==> src/rtl/inference_pkg.sv <==
// inference_pkg: shared FSM state encoding and sample-count width for inference_engine.
package inference_pkg;

  localparam int NUM_SAMPLES_W = 16;

  typedef enum logic [2:0] {
    IDLE = 3'd0,
    LOAD = 3'd1,
    PREF = 3'd2,
    RUN  = 3'd3,
    COMB = 3'd4,
    OUT  = 3'd5
  } state_t;

endpackage

==> src/rtl/inference_lane.sv <==
// inference_lane: one dot-product lane (multiply, adder tree, accumulator, bias add).
// Define INFERENCE_SAT_EN to saturate accumulate and bias-add; otherwise they wrap.
module inference_lane #(
  parameter int inputBitwidth = 8,
  parameter int bitwidth      = 32,
  parameter int size          = 4
) (
  input  logic                              clk,
  input  logic                              rst_n,
  input  logic [inputBitwidth*size-1:0]     x,
  input  logic [inputBitwidth*size-1:0]     w,
  input  logic signed [inputBitwidth-1:0]   bias,
  input  logic                              acc_en,
  input  logic                              first,
  input  logic                              comb_en,
  output logic signed [bitwidth-1:0]        result
);

  // Wide enough that a full beat plus the accumulator never overflows before fit()
  localparam int WIDE = bitwidth + $clog2(size) + 2;
  localparam int PW   = 2 * inputBitwidth;

  logic signed [PW-1:0]       prod [size];
  logic signed [bitwidth-1:0] acc;
  logic signed [WIDE-1:0]     beat_sum;
  logic signed [WIDE-1:0]     acc_base;
  logic signed [WIDE-1:0]     acc_sum;
  logic signed [WIDE-1:0]     bias_sum;

  for (genvar j = 0; j < size; j++) begin : g_mul
    logic [inputBitwidth-1:0] xj;
    logic [inputBitwidth-1:0] wj;
    assign xj = x[j*inputBitwidth +: inputBitwidth];
    assign wj = w[j*inputBitwidth +: inputBitwidth];
    assign prod[j] = {{inputBitwidth{xj[inputBitwidth-1]}}, xj} *
                     {{inputBitwidth{wj[inputBitwidth-1]}}, wj};
  end

  // Reduce a wide intermediate to the lane width, clamping or wrapping
  function automatic logic signed [bitwidth-1:0] fit(input logic signed [WIDE-1:0] v);
`ifdef INFERENCE_SAT_EN
    logic signed [WIDE-1:0] max_w;
    logic signed [WIDE-1:0] min_w;
    max_w = {{(WIDE-bitwidth+1){1'b0}}, {(bitwidth-1){1'b1}}};
    min_w = {{(WIDE-bitwidth+1){1'b1}}, {(bitwidth-1){1'b0}}};
    if (v > max_w)      fit = {1'b0, {(bitwidth-1){1'b1}}};
    else if (v < min_w) fit = {1'b1, {(bitwidth-1){1'b0}}};
    else                fit = v[bitwidth-1:0];
`else
    fit = v[bitwidth-1:0];
`endif
  endfunction

  // Adder tree over the beat, then accumulator and bias sums at full precision
  always_comb begin
    beat_sum = '0;
    for (int j = 0; j < size; j++) beat_sum = beat_sum + WIDE'(prod[j]);
    acc_base = first ? '0 : WIDE'(acc);
    acc_sum  = acc_base + beat_sum;
    bias_sum = WIDE'(acc) + WIDE'(bias);
  end

  // Accumulate on each accepted beat; latch the biased result in COMB
  always_ff @(posedge clk or negedge rst_n) begin
    if (!rst_n) begin
      acc    <= '0;
      result <= '0;
    end else begin
      if (acc_en)  acc    <= fit(acc_sum);
      if (comb_en) result <= fit(bias_sum);
    end
  end

endmodule

==> src/rtl/inference_engine.sv <==
// inference_engine: weight buffer, FSM and numUnit parallel dot-product lanes.
// Define INFERENCE_SAT_EN to make the lanes saturate instead of wrap.
module inference_engine
  import inference_pkg::*;
#(
  parameter int inputBitwidth = 8,
  parameter int bitwidth      = 32,
  parameter int size          = 4,
  parameter int numUnit       = 2,
  parameter int numCycle      = 4,
  parameter int logNumCycle   = 2
) (
  input  logic                                    clk,
  input  logic                                    rst_n,
  input  logic                                    start,
  input  logic                                    load_w,
  input  logic [NUM_SAMPLES_W-1:0]                num_samples,
  input  logic [inputBitwidth*size*numUnit-1:0]   w_in,
  input  logic                                    w_valid,
  output logic                                    w_ready,
  input  logic [inputBitwidth*size-1:0]           x_in,
  input  logic                                    x_valid,
  output logic                                    x_ready,
  input  logic [inputBitwidth*numUnit-1:0]        bias,
  output logic [bitwidth*numUnit-1:0]             data_out,
  output logic                                    out_valid,
  input  logic                                    out_ready,
  output logic                                    busy,
  output logic                                    done
);

  localparam int ROW_W  = inputBitwidth * size * numUnit;
  localparam int LANE_W = inputBitwidth * size;
  localparam logic [logNumCycle-1:0] LAST_ROW = logNumCycle'(numCycle - 1);

  state_t                   state, next_state;
  logic [logNumCycle-1:0]   waddr, raddr, chunk;
  logic [NUM_SAMPLES_W-1:0] sample_cnt, samples_q;
  logic [ROW_W-1:0]         wbuf [numCycle];
  logic [ROW_W-1:0]         rd_row;
  logic w_fire, x_fire, out_fire;
  logic last_row, last_chunk, last_sample, first_chunk, done_next;

  assign w_fire      = w_valid & w_ready;
  assign x_fire      = x_valid & x_ready;
  assign out_fire    = out_valid & out_ready;
  assign last_row    = (waddr == LAST_ROW);
  assign last_chunk  = (chunk == LAST_ROW);
  assign first_chunk = (chunk == '0);
  assign last_sample = ((sample_cnt + 1'b1) == samples_q);

  // State register
  always_ff @(posedge clk or negedge rst_n) begin
    if (!rst_n) state <= IDLE;
    else        state <= next_state;
  end

  // Next-state, handshake readies and done request
  always_comb begin
    next_state = state;
    w_ready    = 1'b0;
    x_ready    = 1'b0;
    out_valid  = 1'b0;
    busy       = (state != IDLE);
    done_next  = 1'b0;
    unique case (state)
      IDLE: if (start) begin
        if (load_w)                 next_state = LOAD;
        else if (num_samples != '0) next_state = PREF;
        else                        done_next  = 1'b1;
      end
      LOAD: begin
        w_ready = 1'b1;
        if (w_fire && last_row) begin
          next_state = IDLE;
          done_next  = 1'b1;
        end
      end
      PREF: next_state = RUN;
      RUN: begin
        x_ready = 1'b1;
        if (x_fire && last_chunk) next_state = COMB;
      end
      COMB: next_state = OUT;
      OUT: begin
        out_valid = 1'b1;
        if (out_fire) begin
          if (last_sample) begin
            next_state = IDLE;
            done_next  = 1'b1;
          end else begin
            next_state = RUN;
          end
        end
      end
      default: next_state = IDLE;
    endcase
  end

  // Address, chunk and sample counters plus the registered done pulse
  always_ff @(posedge clk or negedge rst_n) begin
    if (!rst_n) begin
      waddr      <= '0;
      raddr      <= '0;
      chunk      <= '0;
      sample_cnt <= '0;
      samples_q  <= '0;
      done       <= 1'b0;
    end else begin
      done <= done_next;
      if (state == IDLE && start && !load_w) samples_q <= num_samples;
      if (w_fire) waddr <= last_row ? '0 : waddr + 1'b1;
      if (state == IDLE)                raddr <= '0;
      else if (state == PREF || x_fire) raddr <= (raddr == LAST_ROW) ? '0 : raddr + 1'b1;
      if (x_fire)   chunk      <= last_chunk ? '0 : chunk + 1'b1;
      if (out_fire) sample_cnt <= last_sample ? '0 : sample_cnt + 1'b1;
    end
  end

  // Weight buffer write port; contents survive reset
  always_ff @(posedge clk) begin
    if (w_fire) wbuf[waddr] <= w_in;
  end

  // Registered read port, running one row ahead of the chunk being consumed
  always_ff @(posedge clk or negedge rst_n) begin
    if (!rst_n)                       rd_row <= '0;
    else if (state == PREF || x_fire) rd_row <= wbuf[raddr];
  end

  for (genvar i = 0; i < numUnit; i++) begin : g_lane
    inference_lane #(
      .inputBitwidth(inputBitwidth),
      .bitwidth     (bitwidth),
      .size         (size)
    ) u_lane (
      .clk    (clk),
      .rst_n  (rst_n),
      .x      (x_in),
      .w      (rd_row[i*LANE_W +: LANE_W]),
      .bias   (bias[i*inputBitwidth +: inputBitwidth]),
      .acc_en (x_fire),
      .first  (first_chunk),
      .comb_en(state == COMB),
      .result (data_out[i*bitwidth +: bitwidth])
    );
  end

endmodule

==> config.mk <==
export PLATFORM = ihp-sg13g2
export DESIGN_NAME = inference_engine
export DESIGN_NICKNAME = d
export VERILOG_FILES = /design/src/rtl/inference_pkg.sv /design/src/rtl/inference_lane.sv /design/src/rtl/inference_engine.sv
export SDC_FILE = /design/constraint.sdc
export NUM_CORES = 2
export LEC_CHECK = 0
export BUFFER_PORTS_ARGS = -buffer_cell sg13g2_buf_4
export CELL_PAD_IN_SITES_DETAIL_PLACEMENT = 0
export CELL_PAD_IN_SITES_GLOBAL_PLACEMENT = 2
export CORE_ASPECT_RATIO = 0.8
export CORE_MARGIN = 22
export CORE_UTILIZATION = 44
export CTS_CLUSTER_DIAMETER = 50
export DETAILED_ROUTE_END_ITERATION = 10
export PLACE_DENSITY = 0.9
export SLEW_MARGIN = 20
export SYNTH_ARGS = -nofsm -noshare
export SYNTH_HDL_FRONTEND = slang
export SYNTH_SLANG_ARGS = --single-unit
==> constraint.sdc <==
create_clock -name clk -period 18.8 [get_ports clk]
set_input_delay 0.94 -clock clk [delete_from_list [all_inputs] [get_ports clk]]
set_output_delay 0.94 -clock clk [all_outputs]
set_load 0.05 [all_outputs]
Word-level counts from Yosys, hierarchy flattened. Memory sizes are Yosys's and may differ from the RTL's. A register that Yosys moved wholly into a read port is not among the register bits. Cells that the tools add are included.

Add/subtract/negate cells: 14. Bitwise operators: 3. Multiplexer cells: 28. Reductions and logical operators: 13. Multipliers: 8. Equality and inequality tests: 14.

Operators with widths (count): multiplier 8 x 8 -> 16 bit (8); adder 32 x 16 -> 32 bit (2); adder 32 bit (2); adder 32 x 8 -> 32 bit (2); 2-to-1 mux 32 bit (2); adder 17 x 16 -> 18 bit (2); adder 16 x 16 -> 17 bit (2); 2-to-1 mux 3 bit (6); case mux 3 bit (6 select lines) (1); adder 16 x 1 -> 16 bit (second input constant) (1); == test 16 bit (1); 2-to-1 mux 16 bit (1); nonzero test 16 bit (1); 2-to-1 mux 2 bit (6); 2-to-1 mux 1 bit (11); != test 2 bit (second input constant) (4); adder 2 x 1 -> 2 bit (second input constant) (3); == test 2 bit (second input constant) (3); == test 3 x 2 -> 1 bit (second input constant) (2); == test 3 bit (second input constant) (2); AND reduction 5 bit (1); logical AND 1 bit (4); AND 1 bit (3); == test 3 x 1 -> 1 bit (second input constant) (1); 8 further kinds (9).

Logic and storage cells: 92. Register bits after elaboration: 170. Output and inout bits: 69. Bits of input ports: 135. RAM bits: 256. Memories: 1.

Memory list: wbuf (depth 4, width 64, read ports 1, clocked after memory_dff 1, write ports 1, RTL line inference_engine.sv:39) `logic [ROW_W-1:0] wbuf [numCycle];`.

Longest topological paths before layout.
Word-level depth: 6. Gate-level depth with buffers: 68. Mapped depth without buffers: 45.

Cells and area by module. From an unflattened synthesis, not the netlist that was laid out.

Cell total of the unflattened synthesis: 8888. Area, all modules: 115633.0 um^2.

By module, submodules not included: inference_lane (times used 2, seq. area each 3135.3 um^2, area an instance 43103.6 um^2, cells an instance 3914); inference_engine (times used 1, seq. area each 17733.9 um^2, area an instance 29425.8 um^2, cells an instance 1060).

Least setup slack after synthesis. Ideal clock, no wire load.

Path kind: input to register. Start point: input x_in[18]. End point: register g_lane[1].u_lane.acc[30]. Stages: 62. Arrival time: 7.351 ns. Path slack: 11.321 ns. Cells stage by stage: buf_8 nand2_1 xnor2_1 mux2_1 buf_2 or3_1 buf_1 a21o_1 buf_1 and4_1 buf_2 o21ai_1 buf_2 and3_1 buf_1 nor4_1 or4_1 buf_2 [... 26 more ...] buf_4 nand3_1 o21ai_1 a21o_1 a22oi_1 buf_2 o21ai_1 a221oi_1 or2_1 buf_4 a21o_2 and2_1 a21o_2 nand3_1 a21o_1 a22oi_1 xor2_1 o21ai_1.

Longest elaborated chain between the ends: 4.

Ends and longest elaborated chain: from (decl) (RTL line inference_engine.sv:21) `input logic [inputBitwidth*size-1:0] x_in,`; multiplier 8 x 8 -> 16 bit (RTL line inference_lane.sv:35) `assign prod[j] = {{inputBitwidth{xj[inputBitwidth-1]}}, xj} *`; adder 17 x 16 -> 18 bit (RTL line inference_lane.sv:57) `for (int j = 0; j < size; j++) beat_sum = beat_sum + WIDE'(prod[j]);`; adder 32 x 16 -> 32 bit (RTL line inference_lane.sv:57); adder 32 bit (RTL line inference_lane.sv:59) `acc_sum = acc_base + beat_sum;`; to (signal assigned) (RTL line inference_lane.sv:69) `if (acc_en) acc <= fit(acc_sum);`; to (decl) (RTL line inference_lane.sv:24) `logic signed [bitwidth-1:0] acc;`.

No other way between the ends. A chain may end at the register's enable or synchronous reset.

Worst setup path after layout.
Start point: input x_in[11]. End point: register g_lane[1].u_lane.acc[30].

Longest elaborated chain between the ends: 5.

Ends and longest elaborated chain (RTL line): multiplier 8 x 8 -> 16 bit (inference_lane.sv:35); adder 16 x 16 -> 17 bit (inference_lane.sv:57); adder 17 x 16 -> 18 bit (inference_lane.sv:57); adder 32 x 16 -> 32 bit (inference_lane.sv:57); adder 32 bit (inference_lane.sv:59).

No other way between the ends.

==> qor.txt <==
post-layout util: 0.456
synth cell count leaders: nand2_1, xnor2_1, o21ai_1
die width: 624 um
Initial DRC Count: 3260
site row count: 122
placed insts: 9302
Slew @ Worst Pin: 0.709 ns
CP arrival: 9.20 ns
CP required: 19.03 ns
Worst setup EP type: flip-flop
Final setup viols: 0
Resized Gates After CTS: 0
total grt overflow: 0
worst hold path type: flip-flop to flip-flop
min Tclk post-route: 8.97 ns
Ys Warns: 1
core box area: 267000 um^2
clock latency on the worst-skew pair: 0.37 ns
via count: 60900
r2r setup slk: 10.43 ns
final-stage net count: 9544
Metal4 Use GR: 0.00197
CP startpoint kind: input port
Routed Antenna Nets: 0
final setup TNS: 0 ns
top cells by area, synth: dfrbpq_1, xnor2_1, nand2_1, o21ai_1, mux2_1
Area Overhead vs Synth: 2.80%
CTS clock-pin slew for the worst setup and hold paths: 0.02 ns
drt wl/cell: 28.4 um
top-area cell type share of the netlist area: 0.203
r2r endpoint: g_lane[0].u_lane.acc[31]$_DFFE_PN0P_
number of antenna violations at the first check in global routing: 0
drt via density: 6.43
Top Usage Layer GRT: Metal2
PortBufs: 203
Metal2 Usage GRT: 0.241
vias in the first global route: 60000
Slew HR: 0.717
Setup Fix Bufs, Post-CTS: 0
Taps Inserted: 0
Cell Area, Placed: 116000 um^2
post-route cell area: 122000 um^2
Mapped Avg Cell Area: 12.4 um^2
Longest Clk Path Bufs: 3
R2R depth: 47
CP Max Fanout: 8
status: finished with violations
max-fanout violation count: 1
routed wire length: 269000 um
hold endpoint: g_lane[0].u_lane.result[29]$_DFFE_PN0P_
post-synthesis sequential area ratio: 0.203
I/O pins: 204
share of layout cells above drive strength 1: 0.0443
max_cap viols: 0
Non-Filler Instances: 9465
Synth Register Bits: 490
final period utilization: 0.477
largest net degree at the start of global routing: 17
CP max stage delay: 0.31 ns
first-pass GRT wire length: 408000 um
CTS Hold Buffers Added: 0
max frequency: 0.111 GHz
hold path cells: 2
most common cell in the netlist: nand2_1
synthesized area: 119000 um^2
worst r2r src: rd_row[8]$_DFFE_PN0P_
gpl congestion: 0.516
Slowest-stage cell, CP: a221oi_1
most used cell, CP: o21ai_1
register area: 24000 um^2
Total GRT Usage: 0.106
Layout fillers: 16600
Post-route DRC: 0
multi-input logic area: 81000 um^2
top cell type by total area after synthesis: dfrbpq_1
unrepaired setup endpoints after global routing: no
HP Start: g_lane[0].u_lane.result[29]$_DFFE_PN0P_
crit path kind: input port to flip-flop
Yosys cell types: 43
Metal3 Usage GRT: 0.186
Worst Path Buf+Inv: 8
Clock Skew: 0.0257 ns
Cells after Synth: 9553
n_diodes: 0
Fin. Hold Viols: 0
clk root buf: buf_16
drt pass-1 iters: 7
fin. max-slew vios: 0
# H-tree levels: 4
Primary FF master, synth: dfrbpq_1
CTS tree: built
chip height: 508 um
TritonCTS Buffers: 105
total clock sinks: 490
violated checks: max-fanout violations
delay-heaviest family, CP: compound AO/OA/AOI/OAI gates
full die area: 317000 um^2
Final HPWL DP: 225000 um
Initial Util: 0.443
layout by cell type, fill, tap and decap left out, drive strengths merged:
master,instances
a21o,222
a21oi,618
a221oi,112
a22oi,190
and2,206
and3,48
and4,32
buf,951
dfrbpq,490
inv,289
mux2,394
mux4,64
nand2,1279
nand2b,211
nand3,242
nand3b,44
nand4,105
nor2,629
nor2b,159
nor3,139
nor4,58
o21ai,1006
or2,186
or3,49
or4,29
tiehi,256
xnor2,1099
xor2,358
metal layers:
metal | routed length, um | part of all wire
Metal5 | 224 | 0.00083
Metal4 | 9050 | 0.034
Metal3 | 128000 | 0.48
Metal2 | 131000 | 0.49
state kept, by name, indices dropped and copies added (netlist names):
name                  count
raddr                     2
g_lane.u_lane.result     64
sample_cnt               16
done                      1
wbuf                    256
state                     3
samples_q                16
chunk                     2
rd_row                   64
g_lane.u_lane.acc        64
waddr                     2
how the worst max path moves through the flow:
stage / from / to / cells past startpoint / slack [ns]
floorplan: x_in[18] / g_lane[1].u_lane.acc[30]$_DFFE_PN0P_ / 62 / 11.32
global placement: x_in[17] / g_lane[0].u_lane.acc[31]$_DFFE_PN0P_ / 48 / 9.64
detailed placement: x_in[17] / g_lane[0].u_lane.acc[31]$_DFFE_PN0P_ / 48 / 9.51
CTS: x_in[17] / g_lane[0].u_lane.acc[31]$_DFFE_PN0P_ / 48 / 9.98
global route: x_in[11] / g_lane[0].u_lane.acc[31]$_DFFE_PN0P_ / 49 / 9.02
finish: x_in[11] / g_lane[1].u_lane.acc[30]$_DFFE_PN0P_ / 49 / 9.83
worst reg2reg max path: cells and delay by family, from the launching register on:
family / cells / stage delay (ns)
buffers and inverters: 3 / 0.45
AND/OR/NAND/NOR: 8 / 1.15
flip-flops: 1 / 0.25
XOR/XNOR: 15 / 2.90
AO/OA/AOI/OAI: 21 / 3.48
cell type report:
| class | count | area share |
|---|---|---|
| inverter | 265 | 0.0119 |
| clock inverter | 24 | 0.00153 |
| sequential | 490 | 0.197 |
| clock buffer | 139 | 0.0494 |
| multi-input combinational | 7479 | 0.664 |
| tie | 256 | 0.0152 |
| timing repair buffer | 812 | 0.0605 |
metrics by stage:
| step | hold slack (ns) | setup slack (ns) |
|---|---|---|
| finish | 0.280 | 9.83 |
| global route | 0.297 | 9.02 |
| CTS | 0.286 | 9.98 |
| detailed placement | 0.279 | 9.51 |
| global placement | 0.274 | 9.64 |
| floorplan | 0.283 | 11.32 |
cells by family (layout without fill, tap and decap cells):
logic type,after synthesis,count (layout),share of synthesized area
and+or+nand+nor,3416,3416,0.243
muxes,458,458,0.0809
xor gates and xnor gates,1457,1457,0.178
DFF,490,490,0.203
other,1,256,0.0000612
AOI/OAI and AO/OA,2148,2148,0.180
buffers and inverters,1583,1240,0.114
Power is left out: the tool's default activity adds up to more than one toggle a clock period on the data nets, which glitch-free logic cannot reach.
